`config.mk`:
```
export PLATFORM = asap7
export DESIGN_NAME = decode_regfile
export DESIGN_NICKNAME = d
export VERILOG_FILES = /design/src/rtl/decode_pkg.sv /design/src/rtl/decode_regfile_regfile_core.sv /design/src/rtl/decode_regfile.sv
export SDC_FILE = /design/constraint.sdc
export NUM_CORES = 2
export LEC_CHECK = 0
export ABC_AREA = 1
export BUFFER_PORTS_ARGS = -buffer_cell BUFx2_ASAP7_75t_R
export CAP_MARGIN = 20
export CORE_MARGIN = 1
export CORE_UTILIZATION = 57
export CORNER = TC
export DETAILED_ROUTE_END_ITERATION = 6
export HOLD_SLACK_MARGIN = 3.0
export PLACE_DENSITY = 0.79
export SYNTH_ARGS = -nofsm -noshare
export SYNTH_HDL_FRONTEND = slang
export SYNTH_SLANG_ARGS = --single-unit
```
`constraint.sdc`:
```
# times in ps, capacitances in fF
create_clock -name clk -period 221 [get_ports clk]
set_clock_uncertainty 15 [all_clocks]
set_input_delay 11.05 -clock clk [delete_from_list [all_inputs] [get_ports clk]]
set_output_delay 11.05 -clock clk [all_outputs]
set_load 0.5 [all_outputs]
```
`src/rtl/decode_pkg.sv`:
```
// Shared decode constants and the ID/EX pipeline record for decode_regfile.
// The record is sized for the widest supported datapath; narrower builds zero-fill it.
package decode_pkg;

  localparam logic [5:0] OP_RTYPE = 6'h00;
  localparam logic [5:0] OP_ANDI  = 6'h0C;
  localparam logic [5:0] OP_ORI   = 6'h0D;
  localparam logic [5:0] OP_XORI  = 6'h0E;

  localparam int OP_HI  = 31;
  localparam int OP_LO  = 26;
  localparam int RS_LO  = 21;
  localparam int RT_LO  = 16;
  localparam int RD_LO  = 11;
  localparam int IMM_HI = 15;
  localparam int IMM_LO = 0;

  localparam int MAX_DATA_W = 64;
  localparam int MAX_ADDR_W = 5;

  typedef struct packed {
    logic                  valid;
    logic [MAX_DATA_W-1:0] pc;
    logic [MAX_DATA_W-1:0] rd1;
    logic [MAX_DATA_W-1:0] rd2;
    logic [MAX_DATA_W-1:0] imm;
    logic [MAX_ADDR_W-1:0] rs;
    logic [MAX_ADDR_W-1:0] rt;
    logic [MAX_ADDR_W-1:0] dst;
    logic                  rtype;
  } idex_t;

  // Logical-immediate opcodes take a zero-extended immediate; all others sign-extend.
  function automatic logic imm_zero_ext(input logic [5:0] op);
    return (op == OP_ANDI) || (op == OP_ORI) || (op == OP_XORI);
  endfunction

endpackage

```
`src/rtl/decode_regfile_regfile_core.sv`:
```
// Register file with hardwired zero register, one write port and two combinational read ports.
// Define REGFILE_BYPASS_EN to forward same-cycle write data onto matching reads.
module regfile_core #(
  parameter  int DATA_W   = 32,
  parameter  int NUM_REGS = 32,
  localparam int ADDR_W   = $clog2(NUM_REGS)
) (
  input  logic              clk,
  input  logic              rst_n,
  input  logic              wr_en,
  input  logic [ADDR_W-1:0] wr_addr,
  input  logic [DATA_W-1:0] wr_data,
  input  logic [ADDR_W-1:0] rd_addr1,
  output logic [DATA_W-1:0] rd_data1,
  input  logic [ADDR_W-1:0] rd_addr2,
  output logic [DATA_W-1:0] rd_data2
);

  logic [DATA_W-1:0] mem_reg [NUM_REGS];
  logic [ADDR_W-1:0] rd_addr [2];
  logic [DATA_W-1:0] rd_data [2];
  logic              wr_live;

  assign wr_live    = wr_en && (wr_addr != '0);
  assign rd_addr[0] = rd_addr1;
  assign rd_addr[1] = rd_addr2;
  assign rd_data1   = rd_data[0];
  assign rd_data2   = rd_data[1];

  // Reset has priority, so a write-back sampled together with reset is dropped.
  always_ff @(posedge clk) begin
    if (!rst_n) begin
      for (int i = 0; i < NUM_REGS; i++) begin
        mem_reg[i] <= '0;
      end
    end else if (wr_live) begin
      mem_reg[wr_addr] <= wr_data;
    end
  end

  generate
    for (genvar gi = 0; gi < 2; gi++) begin : g_rd
`ifdef REGFILE_BYPASS_EN
      assign rd_data[gi] = (rd_addr[gi] == '0)                  ? '0 :
                           (wr_live && wr_addr == rd_addr[gi]) ? wr_data :
                                                                 mem_reg[rd_addr[gi]];
`else
      assign rd_data[gi] = (rd_addr[gi] == '0) ? '0 : mem_reg[rd_addr[gi]];
`endif
    end
  endgenerate

endmodule

```
`src/rtl/decode_regfile.sv`:
```
// Instruction-decode stage: field decode, immediate extension, register read and ID/EX register.
// Same-cycle write-back forwarding is enabled by defining REGFILE_BYPASS_EN.
module decode_regfile
  import decode_pkg::*;
#(
  parameter  int DATA_W   = 32,
  parameter  int NUM_REGS = 32,
  localparam int ADDR_W   = $clog2(NUM_REGS)
) (
  input  logic              clk,
  input  logic              rst_n,
  input  logic [31:0]       instruction,
  input  logic [DATA_W-1:0] pc_in,
  input  logic              id_valid,
  input  logic              stall,
  input  logic              flush,
  input  logic              wb_en,
  input  logic [ADDR_W-1:0] wb_addr,
  input  logic [DATA_W-1:0] wb_data,
  output logic              idex_valid,
  output logic [DATA_W-1:0] idex_pc,
  output logic [DATA_W-1:0] idex_rd1,
  output logic [DATA_W-1:0] idex_rd2,
  output logic [DATA_W-1:0] idex_imm,
  output logic [ADDR_W-1:0] idex_rs,
  output logic [ADDR_W-1:0] idex_rt,
  output logic [ADDR_W-1:0] idex_dst,
  output logic              idex_rtype
);

  logic [5:0]        op;
  logic [ADDR_W-1:0] rs;
  logic [ADDR_W-1:0] rt;
  logic [ADDR_W-1:0] rd;
  logic [15:0]       imm16;
  logic [DATA_W-1:0] imm_ext;
  logic [DATA_W-1:0] rd1;
  logic [DATA_W-1:0] rd2;
  idex_t             idex_reg;
  idex_t             idex_next;
  logic              unused_bits;

  assign op    = instruction[OP_HI:OP_LO];
  assign rs    = instruction[RS_LO +: ADDR_W];
  assign rt    = instruction[RT_LO +: ADDR_W];
  assign rd    = instruction[RD_LO +: ADDR_W];
  assign imm16 = instruction[IMM_HI:IMM_LO];

  assign imm_ext = imm_zero_ext(op) ? DATA_W'(imm16) : DATA_W'($signed(imm16));

  regfile_core #(
    .DATA_W   (DATA_W),
    .NUM_REGS (NUM_REGS)
  ) u_regfile_core (
    .clk      (clk),
    .rst_n    (rst_n),
    .wr_en    (wb_en),
    .wr_addr  (wb_addr),
    .wr_data  (wb_data),
    .rd_addr1 (rs),
    .rd_data1 (rd1),
    .rd_addr2 (rt),
    .rd_data2 (rd2)
  );

  always_comb begin
    idex_next = idex_reg;
    if (flush) begin
      idex_next = '0;
    end else if (!stall) begin
      idex_next.valid = id_valid;
      idex_next.pc    = MAX_DATA_W'(pc_in);
      idex_next.rd1   = MAX_DATA_W'(rd1);
      idex_next.rd2   = MAX_DATA_W'(rd2);
      idex_next.imm   = MAX_DATA_W'(imm_ext);
      idex_next.rs    = MAX_ADDR_W'(rs);
      idex_next.rt    = MAX_ADDR_W'(rt);
      idex_next.dst   = MAX_ADDR_W'((op == OP_RTYPE) ? rd : rt);
      idex_next.rtype = (op == OP_RTYPE);
    end
  end

  always_ff @(posedge clk) begin
    if (!rst_n) begin
      idex_reg <= '0;
    end else begin
      idex_reg <= idex_next;
    end
  end

  assign idex_valid = idex_reg.valid;
  assign idex_pc    = idex_reg.pc[DATA_W-1:0];
  assign idex_rd1   = idex_reg.rd1[DATA_W-1:0];
  assign idex_rd2   = idex_reg.rd2[DATA_W-1:0];
  assign idex_imm   = idex_reg.imm[DATA_W-1:0];
  assign idex_rs    = idex_reg.rs[ADDR_W-1:0];
  assign idex_rt    = idex_reg.rt[ADDR_W-1:0];
  assign idex_dst   = idex_reg.dst[ADDR_W-1:0];
  assign idex_rtype = idex_reg.rtype;

  // Zero-filled record bits above DATA_W/ADDR_W and truncated index bits are intentionally dropped.
  assign unused_bits = ^{idex_reg, instruction};

endmodule

```
## After elaboration in Yosys (flattened, before gate mapping)

Memory sizes are Yosys's and may differ from the RTL's.
Index checks and enable logic that the tools add are counted.

- Memories: 1
- RAM bits: 1024
- Register bits: 145
- Word-level logic and storage cells: 34
- Output and inout port bits: 145

- Reductions and logical operators: 9
- Bitwise gates (word level): 1
- Muxes and demuxes: 11
- Equality and inequality tests: 3

Memory list:

| memory | words | width | read ports | clocked after Yosys merged registers in | write ports | RTL line | source |
|---|---|---|---|---|---|---|---|
| u_regfile_core.mem_reg | 32 | 32 | 2 | 0 | 32 | decode_regfile_regfile_core.sv:19 | `logic [DATA_W-1:0] mem_reg [NUM_REGS];` |

Operators by type and width:

| operator | count |
|---|---|
| $mux W32 | 4 |
| $reduce_or A32 Y1 | 1 |
| $eq A6 B4 Y1 const B | 3 |
| $logic_not A5 Y1 | 2 |
| $mux W5 | 2 |
| $logic_not A6 Y1 | 1 |
| $mux W1 | 5 |
| $reduce_bool A5 Y1 | 1 |
| $logic_or A1 B1 Y1 | 2 |
| $reduce_or A2 Y1 | 1 |
| $logic_and A1 B1 Y1 | 1 |
| $not A1 Y1 | 1 |

## Logic depth before layout (Yosys ltp)

- Word-level depth: 7
- Depth in mapped cells: 12

## Cells and area by module

Synthesis repeated with hierarchy kept, for this count alone.

- Cell total of the unflattened synthesis: 7876
- Area total of the unflattened synthesis: 995.085 um^2

By module, submodules not included:

| module | cells an instance | instances | sequential area each (um^2) | area an instance (um^2) |
|---|---|---|---|---|
| regfile_core | 7254 | 1 | 289.267 | 916.907 |
| decode_regfile | 622 | 1 | 37.908 | 78.178 |

## Least setup slack after synthesis

Ideal clock, no wire load.

- Path kind: input to register
- Start point: in instruction[17]
- End point: reg idex_reg, in the netlist idex_rd2[20]
- Path buffers: 3
- Library setup time: 21.5 ps
- Cell stages on the path: 11
- Slack: -28.2 ps
- Arrival: 212.7 ps
- Data required time: 184.5 ps
- Cells stage by stage: BUFx3 -> NOR2x1 -> BUFx3 -> BUFx3 -> NAND2x1 -> NAND2x1 -> OAI21x1 -> NOR2x1 -> OAI21x1 -> NAND2x1 -> AOI21x1

- Longest elaborated chain between the ends: 2

RTL lines:

| element | RTL line | source |
|---|---|---|
| start: declaration | decode_regfile.sv:12 | `input logic [31:0] instruction,` |
| $mem_v2 Z32 W32 or $logic_not A5 Y1 (tied branches) | - |  |
| $mux W32 * | decode_regfile_regfile_core.sv:48 | `assign rd_data[gi] = (rd_addr[gi] == '0) ? '0 : mem_reg[rd_addr[gi]];` |
| end signal: assignment | decode_regfile.sv:87 | `idex_reg <= idex_next;` |
| end: declaration | decode_regfile.sv:39 | `idex_t idex_reg;` |

Mark *: on every way between the ends. The rest lies on a longest branch, timed or not.
A chain may end at the register's enable or synchronous reset.

==> out/metrics.cfg <==
[worst_setup_path]
crit_type=reg -> out
cp.required_ps=195
startpoint_type=register
arrival_ps=244
cp_max_fo=8
end_kind=output port
ff2ff_setup_slack_ps=-15

[sta]
tns_ps=-2437
layout_setup_ws_ps=-49.0
slew_violations=0
finalCritPeriodShare_pct=122
hold_violations=0
period_needed_ps=270
max_freq_mhz=3700
grt_setup_unrepaired=true
setup_viol=166
maxSlewHeadroom_pct=46.3
tightestPinTransition_ps=172

[pwr]
power_frac_seq_pct=45.7
p_per_area_mw_per_mm2=11900
p_comb_share_pct=19.9
fin_total_pwr_w=0.0134
switching_share_pct=29.8
clockPowerShare_pct=34.4
p_leak_nw=1030
intPower_w=0.00943
ir_worst_vdd_mv=8.52
p_switching_w=0.00400

[synth]
synth_top_cell_area_share_pct=33.6
synth_commonest_cells=1126 x NAND2x1, 1122 x DFFHQNx1, 1037 x INVx1
ys_seq_area_share_pct=33.6
yosys_warnings=1
synth.most_common_cell=NAND2x1
ys_async_sr_fraction_pct=0
ys_seq_elements=1122
synthTopCellsByArea=DFFHQNx1 34%, NAND2x1 10%, AOI21x1 10%
synthFlopType=DFFHQNx1
synth_area_leader_cell=DFFHQNx1
syn-num-nets=8106
synth.distinct_cells=29
syn_inst=7999
syn_area_sq_um=973
postSynthAreaPerCell_sq_um=0.122

[detailed_routing]
dr.pass1.iters=6
remaining_drc_errors=0
wl_per_cell_microns=3.62
routed_wl_microns=34600
ant_nets=0
drtIter0Drc=2204
post_drt_via_cell_ratio=9.13
dr_total_vias=87300

[placement]
dp_hpwl_microns=21900
port_buffers=251
gp_congestion=0.643
place_inst=8651
preCtsSetupSlack_ps=-70.7

[finish]
final_cells=9555
largest_reg_flops=992
seqCellArea_sq_um=327
num-nets-final=9233
layout-drive-gt1-share_pct=26.3
num_antenna_cells=0
nFillCells=7635
fin_util_pct=66.7
area_growth_syn_to_layout_pct=16.1
multiInputGateArea_sq_um=535

[clock_tree]
cts_max_level=2
cts-root-buf=BUFx8
clock_latency_ps=118
cts_tree=done
clk_pin_slew_worst_paths_ps=21
clock_sinks=1122
cts_max_path_buffers=3
numCtsBuffers=59

[floorplanning]
start_util_pct=57.5
core_area_sq_mm=0.00169
fp-row-count=152
ios=252
die_h_microns=43.3
die-area_sq_mm=0.00188
die_w_microns=43.3

[outcome]
status=finished, violations left
failed_checks=negative setup slack

[global_routing]
overflow=0
grt_max_degree=71
first_global_vias=75800
grt_pass1_wl_microns=47800
track_usage_pct=21.2

[hold_path]
hold_path.class=in -> reg

[run]
maxCapViolCount=0

## final cells by class
class,instances,area share [%]
flip-flops and latches,1122,29.0
clock inverters,13,0.0956
clock buffers,96,2.21
multi-input cells,5013,47.4
inverters,1046,4.36
repair buffers,1884,16.0
well taps,381,0.984
## routing by layer
metal	part of all wire, %	global-route usage, %	wire, microns	up-vias
M1	-	-	-	29400
M2	25	43.6	8500	45400
M3	47	42.6	16300	10600
M4	21	8.96	7330	1678
M5	6.7	8.61	2320	87
M6	0.27	0.132	95	30
M7	0.22	0.133	76	-
## worst paths after layout
kind,startpoint,to,depth (start not counted)
setup / recovery,idex_imm[30],idex_imm[29],3
hold / removal,wb_data[20],u_regfile_core.mem_reg[12][20],8
setup reg to reg,u_regfile_core.mem_reg[26][26],idex_rd1[26],8
hold reg to reg,u_regfile_core.mem_reg[12][22],u_regfile_core.mem_reg[12][22],1
## cell families after synthesis
family                 after synthesis  synth area share, %
AOI/OAI and AO/OA                 3063                 37.2
buffers and inverters             1864                 11.5
DFF                               1122                 33.6
and+or+nand+nor                   1950                 17.7
## placed cells by master, fill, tap and decap left out, drive strengths merged, types with 13 or more instances in the layout
cell | synthesis | routed
AND3 | 13 | 13
DFFHQN | 1122 | 1122
AO21 | 253 | 253
INV | 1046 | 1056
NOR2 | 753 | 753
OAI22 | 251 | 251
BUF | 818 | 1980
NAND2 | 1141 | 1141
AOI21 | 838 | 838
AND2 | 40 | 40
AO32 | 768 | 768
AOI211 | 124 | 124
OAI21 | 623 | 623
OA21 | 205 | 205
## worst max-delay path, stage by stage, from the launching register on
cell	delay, ps
DFFHQNx1	59
INVx2	22
BUFx6f	25
BUFx3	19
## per-stage QoR
stage / hold slack, ps / area, sq um
after floorplan: 6.46 / 990
after global placement: 28.1 / 1040
after detailed placement: 29.1 / 1040
after CTS: 3.21 / 1120
after global routing: 6.02 / 1130
final: 13.3 / 1130
## what timing repair did
item	CTS	global route
setup buffers	96	104
pin swaps	16	85
resized for setup	210	67
endpoints found under the hold margin	1122	0
gates cloned	1	0
hold buffers	594	0
setup endpoints to repair	153	188
## power groups by stage
| stage | registers [W] | logic (W) | clock network (W) |
|---|---|---|---|
| 6_report | 0.00614 | 0.00267 | 0.00462 |
| 4_1_cts | 0.00615 | 0.00255 | 0.00453 |
| 3_3_place_gp | 0.00636 | 0.00232 | 0 |
| 5_1_grt | 0.00613 | 0.00270 | 0.00470 |
| 3_5_place_dp | 0.00636 | 0.00234 | 0 |
| 2_1_floorplan | 0.00636 | 0.00173 | 0 |
Power figures use the tool's default switching activity.
